**config.mk**
```make
export PLATFORM = asap7
export DESIGN_NAME = board_store_flat
export DESIGN_NICKNAME = d
export VERILOG_FILES = /design/src/rtl/board_store_if.sv /design/src/rtl/board_store.sv /design/src/flat_wrapper.sv
export SDC_FILE = /design/constraint.sdc
export NUM_CORES = 1
export LEC_CHECK = 0
export ABC_AREA = 1
export BUFFER_PORTS_ARGS = -buffer_cell BUFx3_ASAP7_75t_R
export CORE_ASPECT_RATIO = 0.9
export CORE_MARGIN = 2
export CORE_UTILIZATION = 31
export CORNER = BC
export DETAILED_ROUTE_END_ITERATION = 16
export GPL_ROUTABILITY_DRIVEN = 1
export HOLD_SLACK_MARGIN = 8.0
export SLEW_MARGIN = 5
export SYNTH_ARGS = -nofsm -noshare
export SYNTH_HDL_FRONTEND = slang
export SYNTH_SLANG_ARGS = --single-unit
```
**constraint.sdc**
```tcl
# times in ps, capacitances in fF
create_clock -name clk -period 420 [get_ports clk]
set_input_delay 42 -clock clk [delete_from_list [all_inputs] [get_ports clk]]
set_output_delay 42 -clock clk [all_outputs]
set_load 10 [all_outputs]
```
**src/rtl/board_store_if.sv**
```systemverilog
// board_store_if: drop handshake, clear handshake, read port and mark port
// between the checker/controller (master) and the board memory (slave).
`timescale 1ns/1ps
interface board_store_if;
  logic       drop_valid;
  logic       drop_ready;
  logic [2:0] drop_col;
  logic [1:0] drop_player;
  logic       drop_done;
  logic       drop_ok;
  logic [2:0] drop_row;
  logic       clear_req;
  logic       clear_busy;
  logic       clear_done;
  logic [2:0] read_row;
  logic [2:0] read_col;
  logic [1:0] data_out;
  logic       win_out;
  logic [2:0] winning_row;
  logic [2:0] winning_col;
  logic       w_winning_pieces;

  modport master (
    output drop_valid, drop_col, drop_player, clear_req,
           read_row, read_col, winning_row, winning_col, w_winning_pieces,
    input  drop_ready, drop_done, drop_ok, drop_row, clear_busy, clear_done,
           data_out, win_out
  );

  modport slave (
    input  drop_valid, drop_col, drop_player, clear_req,
           read_row, read_col, winning_row, winning_col, w_winning_pieces,
    output drop_ready, drop_done, drop_ok, drop_row, clear_busy, clear_done,
           data_out, win_out
  );
endinterface

```
**src/rtl/board_store.sv**
```systemverilog
// board_store: connect-four board memory. Per-column storage (pieces, win
// marks, fill height) lives in board_col instances; the top sequences drops
// and the row-by-row clear sweep and muxes the combinational read port.
// Optional macro BOARD_STORE_FULL_DETECT_EN adds the registered board_full output.
`timescale 1ns/1ps
module board_col #(
  parameter int ROWS = 6
) (
  input  logic                 clk,
  input  logic                 rst_n,
  input  logic                 drop_we,
  input  logic [1:0]           piece,
  input  logic                 mark_we,
  input  logic [2:0]           mark_row,
  input  logic                 clr_row_en,
  input  logic [2:0]           clr_row,
  input  logic                 clr_height,
  output logic [ROWS-1:0][1:0] cells,
  output logic [ROWS-1:0]      marks,
  output logic [3:0]           height
);
  // Cell/mark/height update; row clear overrides writes to the same row.
  always_ff @(posedge clk) begin
    if (!rst_n) begin
      cells  <= '0;
      marks  <= '0;
      height <= '0;
    end else begin
      for (int r = 0; r < ROWS; r++) begin
        if (clr_row_en && clr_row == 3'(r)) begin
          cells[r] <= 2'b00;
          marks[r] <= 1'b0;
        end else begin
          if (drop_we && height == 4'(r)) cells[r] <= piece;
          if (mark_we && mark_row == 3'(r)) marks[r] <= 1'b1;
        end
      end
      if (clr_height)   height <= '0;
      else if (drop_we) height <= height + 4'd1;
    end
  end
endmodule

module board_store #(
  parameter int ROWS = 6,
  parameter int COLS = 7
) (
  input  logic          clk,
  input  logic          rst_n,
  board_store_if.slave  bus
`ifdef BOARD_STORE_FULL_DETECT_EN
  ,
  output logic          board_full
`endif
);
  localparam logic [3:0] ROWS_L = 4'(ROWS);
  localparam logic [3:0] COLS_L = 4'(COLS);

  typedef enum logic [1:0] {ST_IDLE, ST_DROP, ST_CLEAR} st_t;

  st_t                             state, nstate;
  logic [2:0]                      cap_col;
  logic [1:0]                      cap_player;
  logic [2:0]                      crow;
  logic [COLS-1:0][ROWS-1:0][1:0]  cells;
  logic [COLS-1:0][ROWS-1:0]       marks;
  logic [COLS-1:0][3:0]            heights;
  logic [3:0]                      cur_h;
  logic                            accept, clr_last, clr_en, mark_en, drop_ready;
  logic                            drop_done_q, drop_ok_q, clear_done_q;
  logic [2:0]                      drop_row_q;
  logic [1:0]                      rd_data;
  logic                            rd_win;

  // State register.
  always_ff @(posedge clk) begin
    if (!rst_n) state <= ST_IDLE;
    else        state <= nstate;
  end

  // Next state: clear has priority over a drop in idle; drop is one cycle.
  always_comb begin
    nstate = state;
    case (state)
      ST_IDLE:  if (bus.clear_req)       nstate = ST_CLEAR;
                else if (bus.drop_valid) nstate = ST_DROP;
      ST_DROP:  nstate = ST_IDLE;
      ST_CLEAR: if (clr_last)            nstate = ST_IDLE;
      default:  nstate = ST_IDLE;
    endcase
  end

  // Height of the captured column (0 when the column is out of range).
  always_comb begin
    cur_h = '0;
    for (int c = 0; c < COLS; c++)
      if (cap_col == 3'(c)) cur_h = heights[c];
  end

  // State-derived controls and handshake outputs.
  always_comb begin
    drop_ready = (state == ST_IDLE) && !bus.clear_req;
    clr_en     = (state == ST_CLEAR);
    clr_last   = clr_en && (crow == 3'(ROWS-1));
    mark_en    = bus.w_winning_pieces && (state != ST_CLEAR);
    accept     = (state == ST_DROP) && ({1'b0, cap_col} < COLS_L) &&
                 (cur_h < ROWS_L) && (cap_player != 2'b00);
  end

  // Request capture, sweep counter and registered result pulses.
  always_ff @(posedge clk) begin
    if (!rst_n) begin
      cap_col      <= '0;
      cap_player   <= '0;
      crow         <= '0;
      drop_done_q  <= 1'b0;
      drop_ok_q    <= 1'b0;
      drop_row_q   <= '0;
      clear_done_q <= 1'b0;
    end else begin
      if (state == ST_IDLE && bus.clear_req) begin
        crow <= '0;
      end else if (bus.drop_valid && drop_ready) begin
        cap_col    <= bus.drop_col;
        cap_player <= bus.drop_player;
      end
      if (clr_en) crow <= crow + 3'd1;
      drop_done_q  <= (state == ST_DROP);
      drop_ok_q    <= accept;
      if (accept) drop_row_q <= cur_h[2:0];
      clear_done_q <= clr_last;
    end
  end

  // One storage column per board column.
  for (genvar c = 0; c < COLS; c++) begin : g_col
    board_col #(.ROWS(ROWS)) u_col (
      .clk        (clk),
      .rst_n      (rst_n),
      .drop_we    (accept && cap_col == 3'(c)),
      .piece      (cap_player),
      .mark_we    (mark_en && bus.winning_col == 3'(c)),
      .mark_row   (bus.winning_row),
      .clr_row_en (clr_en),
      .clr_row    (crow),
      .clr_height (clr_last),
      .cells      (cells[c]),
      .marks      (marks[c]),
      .height     (heights[c])
    );
  end

  // Combinational read; addresses outside the board read as empty.
  always_comb begin
    rd_data = 2'b00;
    rd_win  = 1'b0;
    for (int c = 0; c < COLS; c++)
      for (int r = 0; r < ROWS; r++)
        if (bus.read_col == 3'(c) && bus.read_row == 3'(r)) begin
          rd_data = cells[c][r];
          rd_win  = marks[c][r];
        end
  end

`ifdef BOARD_STORE_FULL_DETECT_EN
  logic all_full;

  // Every column at full height.
  always_comb begin
    all_full = 1'b1;
    for (int c = 0; c < COLS; c++)
      if (heights[c] != ROWS_L) all_full = 1'b0;
  end

  // Registered full flag, dropped when a clear completes.
  always_ff @(posedge clk) begin
    if (!rst_n)        board_full <= 1'b0;
    else if (clr_last) board_full <= 1'b0;
    else               board_full <= all_full;
  end
`endif

  assign bus.drop_ready = drop_ready;
  assign bus.drop_done  = drop_done_q;
  assign bus.drop_ok    = drop_ok_q;
  assign bus.drop_row   = drop_row_q;
  assign bus.clear_busy = clr_en;
  assign bus.clear_done = clear_done_q;
  assign bus.data_out   = rd_data;
  assign bus.win_out    = rd_win;
endmodule

```
**src/flat_wrapper.sv**
```systemverilog
// flat-port wrapper written by rule: the top's interface ports become plain ports
module board_store_flat 
#(
  parameter int ROWS = 6,
  parameter int COLS = 7
)
  (clk, rst_n, bus_drop_valid, bus_drop_col, bus_drop_player, bus_clear_req, bus_read_row, bus_read_col, bus_winning_row, bus_winning_col, bus_w_winning_pieces, bus_drop_ready, bus_drop_done, bus_drop_ok, bus_drop_row, bus_clear_busy, bus_clear_done, bus_data_out, bus_win_out);
  board_store_if bus_i ();
  input  logic clk;
  input  logic rst_n;
  input wire logic [$bits(bus_i.drop_valid)-1:0] bus_drop_valid;
  input wire logic [$bits(bus_i.drop_col)-1:0] bus_drop_col;
  input wire logic [$bits(bus_i.drop_player)-1:0] bus_drop_player;
  input wire logic [$bits(bus_i.clear_req)-1:0] bus_clear_req;
  input wire logic [$bits(bus_i.read_row)-1:0] bus_read_row;
  input wire logic [$bits(bus_i.read_col)-1:0] bus_read_col;
  input wire logic [$bits(bus_i.winning_row)-1:0] bus_winning_row;
  input wire logic [$bits(bus_i.winning_col)-1:0] bus_winning_col;
  input wire logic [$bits(bus_i.w_winning_pieces)-1:0] bus_w_winning_pieces;
  output wire logic [$bits(bus_i.drop_ready)-1:0] bus_drop_ready;
  output wire logic [$bits(bus_i.drop_done)-1:0] bus_drop_done;
  output wire logic [$bits(bus_i.drop_ok)-1:0] bus_drop_ok;
  output wire logic [$bits(bus_i.drop_row)-1:0] bus_drop_row;
  output wire logic [$bits(bus_i.clear_busy)-1:0] bus_clear_busy;
  output wire logic [$bits(bus_i.clear_done)-1:0] bus_clear_done;
  output wire logic [$bits(bus_i.data_out)-1:0] bus_data_out;
  output wire logic [$bits(bus_i.win_out)-1:0] bus_win_out;
  assign bus_i.drop_valid = bus_drop_valid;
  assign bus_i.drop_col = bus_drop_col;
  assign bus_i.drop_player = bus_drop_player;
  assign bus_i.clear_req = bus_clear_req;
  assign bus_i.read_row = bus_read_row;
  assign bus_i.read_col = bus_read_col;
  assign bus_i.winning_row = bus_winning_row;
  assign bus_i.winning_col = bus_winning_col;
  assign bus_i.w_winning_pieces = bus_w_winning_pieces;
  assign bus_drop_ready = bus_i.drop_ready;
  assign bus_drop_done = bus_i.drop_done;
  assign bus_drop_ok = bus_i.drop_ok;
  assign bus_drop_row = bus_i.drop_row;
  assign bus_clear_busy = bus_i.clear_busy;
  assign bus_clear_done = bus_i.clear_done;
  assign bus_data_out = bus_i.data_out;
  assign bus_win_out = bus_i.win_out;
  board_store #(.ROWS(ROWS), .COLS(COLS)) u_core (.clk(clk), .rst_n(rst_n), .bus(bus_i));
endmodule
```
## After elaboration in Yosys (flattened, before gate mapping)

Index checks and enable logic that the tools add are counted.

- Register bits: 170
- Latch bits: 0
- RAM bits: 0
- Memory bits (read-only): 0
- Output and inout port bits: 11
- Logic and storage cells: 459
- Memories kept: 0

- $add $sub $neg: 8
- $mul: 0
- Div/mod/pow operators: 0
- Order comparisons: 2
- Equality and inequality tests: 73
- Shifts and indexed selects: 0
- Muxes and demuxes: 97
- Bitwise logic cells: 2
- Reductions and logical operators: 178

Operators with widths:

| kind | number |
|---|---|
| $logic_and A1 B1 Y1 | 153 |
| $mux W2 | 45 |
| $eq A4 B2 Y1 const B | 14 |
| $eq A4 B3 Y1 const B | 14 |
| $eq A3 B3 Y1 const B | 15 |
| $mux W1 | 42 |
| $eq A3 B2 Y1 const B | 12 |
| $add A4 B1 Y4 const B | 7 |
| $eq A4 B1 Y1 const B | 7 |
| $logic_not A4 Y1 | 7 |
| $mux W4 | 7 |
| $eq A3 B1 Y1 const B | 6 |
| $logic_not A3 Y1 | 6 |
| $reduce_or A2 Y1 | 6 |
| $mux W3 | 2 |
| $lt A4 B3 Y1 const B | 1 |
| $pmux W2 S2 | 1 |
| $reduce_and A2 Y1 | 2 |
| $reduce_bool A2 Y1 | 2 |
| $add A3 B1 Y3 const B | 1 |
| $lt A3 B3 Y1 const B | 1 |
| $ne A3 B3 Y1 const B | 1 |
| $eq A2 B1 Y1 const B | 1 |
| $eq A2 B2 Y1 const B | 1 |
| 5 further kinds | 6 |

## Logic depth before layout (Yosys ltp)

Gate-level depths: netlist (run 1).

- Depth after elaboration: 44
- Gate-level depth with buffers: 21
- Depth with buffers taken out: 21

## Hierarchy

From an unflattened synthesis (run 1), not the netlist that was laid out.

- Cells, all modules: 1434
- Area total of the unflattened synthesis: 169.697 um2

By module, submodules not included:

| module | times used | cells each | area each (um2) | sequential area each (um2) |
|---|---|---|---|---|
| board_col | 7 | 147 | 18.181 | 6.415 |
| board_store | 1 | 405 | 42.428 | 4.666 |

## Worst setup path before layout (run 1)

OpenSTA, ideal clock, no wires.

- Path type: input port to output port
- Start point: in bus_read_col[2]
- End point: out bus_data_out[1]
- Arrival: 316.0 ps
- Data required time: 378.0 ps
- Slack: 62.0 ps
- Stages on the path: 21
- Buffers on the path: 2
- Path through: BUFx2 -> NOR3x1 -> BUFx3 -> NAND3x1 -> NAND2x1 -> NOR2x1 -> AOI21x1 -> NOR3x1 -> OAI21x1 -> OAI21x1 -> AOI21x1 -> OAI21x1 -> NAND3x1 -> AOI21x1 -> NAND3x1 -> OAI21x1 -> NAND3x1 -> NOR3x1 -> AOI21x1 -> NOR3x1 -> OAI21x1

- Longest elaborated chain between the ends: 44
- Elaborated cells between the ends (all ways): 91

RTL lines:

| item | RTL line | text |
|---|---|---|
| from (decl) | flat_wrapper.sv:16 | `input wire logic [$bits(bus_i.read_col)-1:0] bus_read_col;` |
| $logic_not A3 Y1 | board_store.sv:159 | `if (bus.read_col == 3'(c) && bus.read_row == 3'(r)) begin` |
| $logic_and A1 B1 Y1 | board_store.sv:159 |  |
| $mux W2 (41 in series) | board_store.sv:159 |  |
| $mux W2 (*) | board_store.sv:159 |  |
| to (decl) | flat_wrapper.sv:26 | `output wire logic [$bits(bus_i.data_out)-1:0] bus_data_out;` |

Mark *: on every way between the ends. The rest lies on a longest branch, timed or not.

## Final worst setup path (run 1)

- Start point: in bus_read_col[0]
- End point: out bus_data_out[1]

Same word-level chain as after synthesis.

==> metrics.md, run 1 <==
| Metric | Value |
|---|---|
| Status | complete, no violations |
| Htree depth | 4 |
| Skew-Pair Late Insertion Delay | 63 ps |
| Skew final | 7.14 ps |
| Slew HR | 0.675 |
| Largest cells by area after synthesis | DFFHQNx1, NAND2x1, INVx1, AND3x1, OA211x2 |
| First-pass GRT wire length | 4430 um |
| Top-count cell post-synth | INVx1 |
| Global route overflow | 0 |
| Top cell type's share of synthesized area | 0.381 |
| DR WL M4 | 261 um |
| RSZ-0062 raised after global routing | false |
| Clock Tree Root | BUFx8 |
| Synthesized cell area | 130 sq um |
| Worst Setup Start Kind | input port |
| Hold Slack | 12.4 ps |
| Total power | 1.51 mW |
| Starting Density | 0.315 |
| Async set-reset flop share out of synthesis | 0 |
| Max Clk Rate | 2520 MHz |
| Crit path kind | in -> out |
| Remaining DRCs | 0 |
| GRT Total Usage | 0.0588 |
| Syn Area/Cell | 0.118 sq um |
| Post-Synthesis Cells | 1,101 |
| CTS tree | done |
| Hold_sp | bus_drop_valid |
| Post-layout min period | 397 ps |
| Die area | 600 sq um |
| Vias in the first global route | 7,973 |
| GPL Wtd Cong | 0.572 |
| Die height | 23.4 um |
| Num rows | 71 |
| Placed Cells incl. Taps | 1,245 |
| DRT Pass-1 Iters | 4 |
| Post-synth top flop | DFFHQNx1 |
| Slew @ Worst Pin | 104 ps |
| CP endpoint kind | primary output |
| Total I/O pin count | 33 |
| VDD IR max | 0.00502 V |
| Net count, final | 1,156 |
| Critical Path RT | 378 ps |
| Area Overhead vs Synth | 10.5% |
| Final-report hold violation count | 0 |
| Wire length on M2 | 1410 um |
| Largest net degree at the start of global routing | 30 |
| Slowest stage delay, CP | 36 ps |
| PortBufs | 32 |
| Flops & latches, synth | 170 |
| Share of layout cells above drive strength 1 | 0.282 |
| Detail Placement HPWL | 2200 um |
| Routed via count | 9,330 |
| 1st-iter DRT viols | 181 |
| Fill cells | 1,900 |
| Final wirelength | 2940 um |
| Crit path from | bus_read_col[0] |
| Cell type with the largest total area after synthesis | DFFHQNx1 |
| Crit path DAT | 355 ps |
| PwrDens | 10,500 nW/um^2 |
| Clock Sinks | 170 |
| Max Buffers Root-to-Sink | 2 |
| Postcts setup bufs | 0 |
| ANT cells | 0 |
| Worst path slowest cell | NOR3x1 |
| Final worst-path cycle share | 0.945 |
| Ys Warns | 1 |
| R2r startpoint | u_core.cap_col[0] |
| CP Max Fanout | 12 |
| Detail Route Antenna Nets | 0 |
| Core Area | 413 sq um |
| Post-route insts no fill | 1,289 |
| Post-layout util | 0.348 |
| Static Leak | 102 nW |
| DR vias/cell | 7.24 |
| Wire per inst | 2.28 um |
| TritonCTS Buffers | 17 |
| Most instantiated cells after synthesis | INVx1, DFFHQNx1, NAND2x1 |
| CP cell instances | BUFx3 -> INVx1 -> NOR3x1 -> NAND2x1 -> NOR2x1 -> AOI21x1 -> NOR3x1 -> OAI21x1 -> OAI21x1 -> AOI21x1 -> OAI21x1 -> NAND3x1 -> AOI21x1 -> NAND3x1 -> OAI21x1 -> NAND3x1 -> NOR3x1 -> AOI21x1 -> NOR3x1 -> OAI21x1 -> BUFx3 |
| Chip width | 25.6 um |
| # setup viols final | 0 |
| Setup TNS | 0 ps |
| Worst Hold Class | in -> reg |
| Post-synth net total | 1,123 |
| Max_cap viols | 0 |
| Routed wl M3 | 1230 um |
| Cell mode on critical path | OAI21x1 |
| Seq/Total Area, Yosys | 0.381 |
| Max Transition Viols Final | 0 |
| Clock transition at path regs | 11 ps |
| Synth cell types | 33 |
-- stage by stage --
stage | cell area [sq um] | setup WS [ps]
after global routing | 144 | 12.4
after detailed placement | 135 | 27.0
after floorplan | 130 | 62.0
after global placement | 135 | 30.5
after CTS | 144 | 27.3
final | 144 | 23.2
-- critical path: cells and delay by family --
| family | cells | cell delay (ps) |
|---|---|---|
| buf+inv | 3 | 53 |
| compound gates | 9 | 97 |
| simple gates | 9 | 155 |
-- cell families after synthesis --
kind of cell,count (synthesis),synth area share
DFF,170,0.381
buffers and inverters,248,0.0956
and+or+nand+nor,410,0.299
AOI/OAI and AO/OA,273,0.225
-- cells in the final DEF, fill, tap and decap left out, drive strengths merged --
| cell type | instances |
|---|---|
| NAND3 | 17 |
| INV | 215 |
| AND5 | 5 |
| AO21 | 70 |
| CKINVDC | 1 |
| AO22 | 2 |
| AND4 | 5 |
| OR4 | 7 |
| AOI22 | 1 |
| AND3 | 100 |
| NOR2 | 35 |
| OA21 | 61 |
| BUF | 78 |
| OR2 | 1 |
| AOI21 | 33 |
| AND2 | 97 |
| OAI21 | 16 |
| DFFHQN | 170 |
| OR5 | 8 |
| NOR3 | 10 |
| OA211 | 70 |
| NAND2 | 125 |
| AO32 | 13 |
| AO221 | 3 |
| AOI211 | 4 |
-- flip-flops by register name (all words and copies together) (netlist names), 2 cells and up --
name / flops
u_core.g_col.u_col.marks: 42
u_core.cap_player: 2
u_core.bus.drop_row: 3
u_core.crow: 3
u_core.g_col.u_col.height: 28
u_core.state: 2
u_core.g_col.u_col.cells: 84
u_core.cap_col: 3
-- layout make-up --
cell class,instances,area (sq um),share of cell area
clock inverters,9,1.04,0.00719
repair buffers,55,4.69,0.0326
multi-input cells,683,68.2,0.474
inverters,207,9.16,0.0636
flip-flops and latches,170,49.6,0.345
clock buffers,23,7.04,0.0489
well taps,142,4.14,0.0288
-- what timing repair did --
item | CTS | global route
hold buffers | 12 | 0
endpoints found under the setup margin | 0 | 0
gates resized for setup | 0 | 0
hold endpoints to repair | 8 | 0
-- final timing paths --
kind / endpoint / slack [ps] / depth (start not counted)
worst max-delay path: bus_data_out[1] / 23 / 21
worst min register to register: u_core.g_col[5].u_col.marks[5] / 39 / 1
worst min-delay path: u_core.state[0] / 12 / 3
worst max register to register: u_core.g_col[0].u_col.cells[6] / 63 / 15
-- routing by layer --
metal / up-vias / part of all wire / global-route usage
M1: 3704 / - / -
M2: 5092 / 0.48 / 0.160
M3: 499 / 0.42 / 0.100
M4: 33 / 0.089 / 0.0181
M5: 2 / 0.013 / 0.0108
M6: 0 / 0 / 0
M7: - / 0 / 0
-- power breakdown --
group          leakage (nW)  switching (mW)  internal, mW
clock network          7.73           0.288         0.497
registers              28.0         0.00408         0.617
logic                  66.0          0.0710        0.0340
No activity file was read; power rests on OpenSTA's default activity.
==> run 2: changes to the inputs <==
CORE_ASPECT_RATIO = 2   (was 0.9)
==> metrics.md, run 2 (synthesis results as in run 1) <==
| Metric | Value |
|---|---|
| CTS tree | done |
| Starting Density | 0.316 |
| Net count, final | 1,153 |
| Status | complete, no violations |
| Setup TNS | 0 ps |
| Wire length on M2 | 1050 um |
| Htree depth | 4 |
| Detail Route Antenna Nets | 0 |
| Chip width | 18.5 um |
| GPL Wtd Cong | 0.584 |
| ANT cells | 0 |
| First-pass GRT wire length | 4700 um |
| Post-layout min period | 400 ps |
| Slowest stage delay, CP | 36 ps |
| Critical Path RT | 378 ps |
| DR WL M4 | 141 um |
| GRT Total Usage | 0.0624 |
| Net switching power | 0.363 mW |
| Reg power frac | 0.412 |
| Skew-Pair Late Insertion Delay | 63 ps |
| P_int | 1.15 mW |
| Cell mode on critical path | OAI21x1 |
| Die area | 610 sq um |
| 1st-iter DRT viols | 228 |
| Die height | 33.0 um |
| Most frequent cells in the layout | INVx1, DFFHQNx1, NAND2x1 |
| Vias in the first global route | 8,449 |
| Max_cap viols | 0 |
| Clock Tree Root | BUFx8 |
| # setup viols final | 0 |
| Largest net degree at the start of global routing | 42 |
| CP Max Fanout | 12 |
| Skew final | 8.05 ps |
| Final wirelength | 3130 um |
| Wire per inst | 2.31 um |
| Commonest non-fill, non-tap cell in the layout | INVx1 |
| Worst path slowest cell | NOR3x1 |
| Slew @ Worst Pin | 113 ps |
| TritonCTS Buffers | 17 |
| PwrDens | 10,400 nW/um^2 |
| VDD IR max | 0.00426 V |
| Share of layout cells above drive strength 1 | 0.280 |
| Max Clk Rate | 2500 MHz |
| Post-layout util | 0.353 |
| Detail Placement HPWL | 2450 um |
| PortBufs | 32 |
| Clock power frac | 0.518 |
| RSZ-0062 raised after global routing | false |
| CP endpoint kind | primary output |
| Sw Share | 0.240 |
| Comb pwr share | 0.070 |
| Crit path kind | in -> out |
| Largest Register | u_core.g_col.u_col.cells |
| Clock transition at path regs | 12 ps |
| CP cell instances | BUFx3 -> INVx1 -> NOR3x1 -> NAND2x1 -> NOR2x1 -> AOI21x1 -> NOR3x1 -> OAI21x1 -> OAI21x1 -> AOI21x1 -> OAI21x1 -> NAND3x1 -> AOI21x1 -> NAND3x1 -> OAI21x1 -> NAND3x1 -> NOR3x1 -> AOI21x1 -> NOR3x1 -> OAI21x1 -> BUFx3 |
| Area Overhead vs Synth | 11.8% |
| Worst Hold Class | in -> reg |
| Static Leak | 102 nW |
| DR vias/cell | 6.72 |
| Largest regs | u_core.g_col.u_col.cells x84, u_core.g_col.u_col.marks x42, u_core.g_col.u_col.height x28 |
| Max Buffers Root-to-Sink | 2 |
| Max FFs per register | 84 |
| Global route overflow | 0 |
| DRT Pass-1 Iters | 4 |
| Core Area | 413 sq um |
| Total I/O pin count | 33 |
| Remaining DRCs | 0 |
| Clock Sinks | 170 |
| Routed wl M3 | 1830 um |
| Slew HR | 0.646 |
| Routed via count | 9,102 |
| Worst Setup Start Kind | input port |
| Max Transition Viols Final | 0 |
| Final worst-path cycle share | 0.951 |
| Final-report hold violation count | 0 |
| Crit path DAT | 358 ps |
| Hold depth | 3 |
| Num rows | 106 |
| R2R cell count | 15 |
==> run 2: cell types whose count changed in the layout (fill, tap and decap cells not counted), sizes merged <==
cell	change
BUF	-3
INV	-1
==> run 2: timing repair <==
action,in CTS,in global routing
resized for setup,0,0
hold endpoints to repair,8,1
hold buffers,7,1
setup buffers,0,0
==> run 2: critical path, delay by kind of cell <==
family                 cells  cell delay, ps
AOI/OAI and AO/OA          9             100
buffers and inverters      3              53
and+or+nand+nor            9             155
==> run 2: per-stage QoR <==
| stage | hold slack [ps] | power [mW] | cells | setup slack, ps | area, sq um |
|---|---|---|---|---|---|
| after floorplan | 36.5 | 0.723 | 1101 | 62.0 | 130 |
| after detailed placement | 38.2 | 0.745 | 1316 | 22.5 | 137 |
| after global placement | 38.4 | 0.745 | 1316 | 23.5 | 137 |
| after global routing | 8.03 | 1.54 | 1355 | 8.24 | 146 |
| final | 11.7 | 1.51 | 1355 | 20.5 | 146 |
| after CTS | 9.81 | 1.52 | 1354 | 22.3 | 146 |
==> run 2: path summary, 6_finish.rpt <==
kind                                                      from                             end  slack [ps]
worst max-delay path                           bus_read_col[0]                 bus_data_out[1]          20
worst min-delay path                        bus_drop_player[1]            u_core.cap_player[1]          12
worst max register to register               u_core.cap_col[2]  u_core.g_col[0].u_col.cells[0]          52
worst min register to register  u_core.g_col[5].u_col.marks[5]  u_core.g_col[5].u_col.marks[5]          38
==> run 2: area by class of cell <==
cell class	count	area, sq um
well taps	212	6.18
fillers	2022	267
flip-flops and latches	170	49.6
clock inverters	8	1.05
multi-input cells	683	68.2
inverters	207	9.16
repair buffers	52	4.43
clock buffers	23	7.00
==> run 2: layer usage <==
layer	up-vias	global-route usage	share of wire
M4	50	0.0144	0.045
M1	3697	-	-
M6	0	0	0
M2	5053	0.108	0.34
M3	302	0.153	0.59
M5	0	0.0210	0.032
M7	-	0	0
==> run 2: power groups by stage <==
stage | Combinational (mW) | Clock (mW) | Sequential [mW]
after floorplan | 0.0841 | 0 | 0.639
after global placement | 0.104 | 0 | 0.641
after global routing | 0.111 | 0.807 | 0.622
after detailed placement | 0.105 | 0 | 0.641
final | 0.106 | 0.782 | 0.622
after CTS | 0.107 | 0.789 | 0.622
==> run 3: changes to the inputs <==
CTS_BUF_LIST = BUFx16f_ASAP7_75t_R   (was unset)
SKIP_LAST_GASP = 1   (was unset)
TNS_END_PERCENT = 30   (was unset)
==> metrics.md, run 3 (synthesis results as in run 1) <==
| Metric | Value |
|---|---|
| Status | complete, no violations |
| Net count, final | 1,148 |
| Postcts setup bufs | 0 |
| Cell mode on critical path | OAI21x1 |
| CP endpoint kind | primary output |
| CTS Hold Buffers Added | 3 |
| # setup viols final | 0 |
| Htree depth | 4 |
| WP buf/inv | 3 |
| Flop2flop setup slack | 54 ps |
| Worst Setup Start Kind | input port |
| Max Transition Viols Final | 0 |
| Post-layout util | 0.351 |
| VDD IR max | 0.00497 V |
| Skew final | 6.88 ps |
| PwrDens | 10,100 nW/um^2 |
| Clock Tree Root | BUFx16f |
| Final worst-path cycle share | 0.955 |
| ANT cells | 0 |
| Setup TNS | 0 ps |
| Reg power frac | 0.425 |
| Resized cells post-CTS | 0 |
| Worst path slowest cell | NOR3x1 |
| Total I/O pin count | 33 |
| Max Clk Rate | 2490 MHz |
| Clock Sinks | 170 |
| Total power | 1.46 mW |
| Largest Register | u_core.g_col.u_col.cells |
| 1st-iter DRT viols | 251 |
| Num rows | 106 |
| Post-layout min period | 401 ps |
| Largest net degree at the start of global routing | 42 |
| CP cell instances | BUFx3 -> INVx1 -> NOR3x1 -> NAND2x1 -> NOR2x1 -> AOI21x1 -> NOR3x1 -> OAI21x1 -> OAI21x1 -> AOI21x1 -> OAI21x1 -> NAND3x1 -> AOI21x1 -> NAND3x1 -> OAI21x1 -> NAND3x1 -> NOR3x1 -> AOI21x1 -> NOR3x1 -> OAI21x1 -> BUFx3 |
| Slew HR | 0.639 |
| Chip width | 18.5 um |
| Sw Share | 0.248 |
| Clock power frac | 0.503 |
| R2R cell count | 15 |
| Share of layout cells above drive strength 1 | 0.275 |
| Most frequent cells in the layout | INVx1, DFFHQNx1, NAND2x1 |
| PortBufs | 32 |
| Max FFs per register | 84 |
| Die height | 33.0 um |
| GPL Wtd Cong | 0.584 |
| Final-report hold violation count | 0 |
| Max_cap viols | 0 |
| Post-route insts no fill | 1,350 |
| R2r startpoint | u_core.cap_col[2] |
| Critical Path RT | 378 ps |
| GRT Total Usage | 0.0622 |
| Comb pwr share | 0.072 |
| Routed via count | 9,104 |
| Levels on crit path | 21 |
| Detail Placement HPWL | 2450 um |
| Hold Slack | 13.8 ps |
| Static Leak | 101 nW |
| Largest regs | u_core.g_col.u_col.cells x84, u_core.g_col.u_col.marks x42, u_core.g_col.u_col.height x28 |
| Core Area | 413 sq um |
| Net switching power | 0.364 mW |
| Detail Route Antenna Nets | 0 |
| CTS tree | done |
| Crit path from | bus_read_col[0] |
| Largest delay share family, worst path | simple AND/OR/NAND/NOR gates |
| Max Buffers Root-to-Sink | 2 |
| Clock transition at path regs | 10 ps |
| Final wirelength | 3130 um |
| Skew-Pair Late Insertion Delay | 50 ps |
| First-pass GRT wire length | 4680 um |
| Slowest stage delay, CP | 37 ps |
| Commonest non-fill, non-tap cell in the layout | INVx1 |
| Worst Hold Class | in -> reg |
| Worst Setup EP | bus_data_out[1] |
| Die area | 610 sq um |
| Vias in the first global route | 8,397 |
| DRT Pass-1 Iters | 4 |
| Starting Density | 0.316 |
| Fill cells | 2,019 |
| Remaining DRCs | 0 |
| Wire per inst | 2.32 um |
| Slew @ Worst Pin | 116 ps |
| DR vias/cell | 6.74 |
| Area Overhead vs Synth | 11.2% |
| RSZ-0062 raised after global routing | false |
| P_int | 1.10 mW |
| TritonCTS Buffers | 17 |
| Worst reg2reg path endpoint | u_core.g_col[0].u_col.cells[1] |
| CP Max Fanout | 12 |
| Crit path DAT | 359 ps |
| Crit path kind | in -> out |
| Placed Cells incl. Taps | 1,316 |
| Global route overflow | 0 |
run 3: power groups by stage:
stage	Combinational, mW	Sequential (mW)	Clock (mW)
floorplan	0.0841	0.639	0
global placement	0.104	0.641	0
detailed placement	0.105	0.641	0
CTS	0.106	0.623	0.743
global route	0.109	0.622	0.760
finish	0.105	0.623	0.737
run 3: metal layers:
metal | vias to the layer above | wire length [um] | global-route usage
M7 | - | 0 | 0
M6 | 0 | 0 | 0
M5 | 0 | 102 | 0.0206
M4 | 50 | 145 | 0.0154
M3 | 307 | 1830 | 0.153
M2 | 5060 | 1050 | 0.107
M1 | 3687 | - | -
run 3: per-stage QoR:
stage          setup slack [ps]  cell area [sq um]
2_1_floorplan              62.0                130
3_3_place_gp               23.5                137
3_5_place_dp               22.5                137
4_1_cts                    22.3                145
5_1_grt                    8.24                145
6_report                   18.7                145
run 3: final cells by class:
cell class                      count  area (sq um)  area share
Timing Repair Buffer               47          4.07      0.0281
Multi-Input combinational cell    683          68.2       0.471
Tap cell                          212          6.18      0.0427
Clock buffer                       20          6.42      0.0443
Inverter                          207          9.16      0.0632
Clock inverter                     11          1.20     0.00825
Sequential cell                   170          49.6       0.342
run 3: worst min-delay path by stage:
stage | to | start | depth (start not counted) | slack, ps
floorplan | u_core.g_col[0].u_col.cells[8] | u_core.g_col[0].u_col.cells[8] | 1 | 37
global placement | u_core.g_col[6].u_col.cells[2] | u_core.g_col[6].u_col.cells[2] | 1 | 38
detailed placement | u_core.g_col[5].u_col.marks[5] | u_core.g_col[5].u_col.marks[5] | 1 | 38
CTS | u_core.state[1] | rst_n | 2 | 8
global route | u_core.cap_col[0] | bus_drop_col[0] | 2 | 10
finish | u_core.cap_col[0] | bus_drop_col[0] | 2 | 14
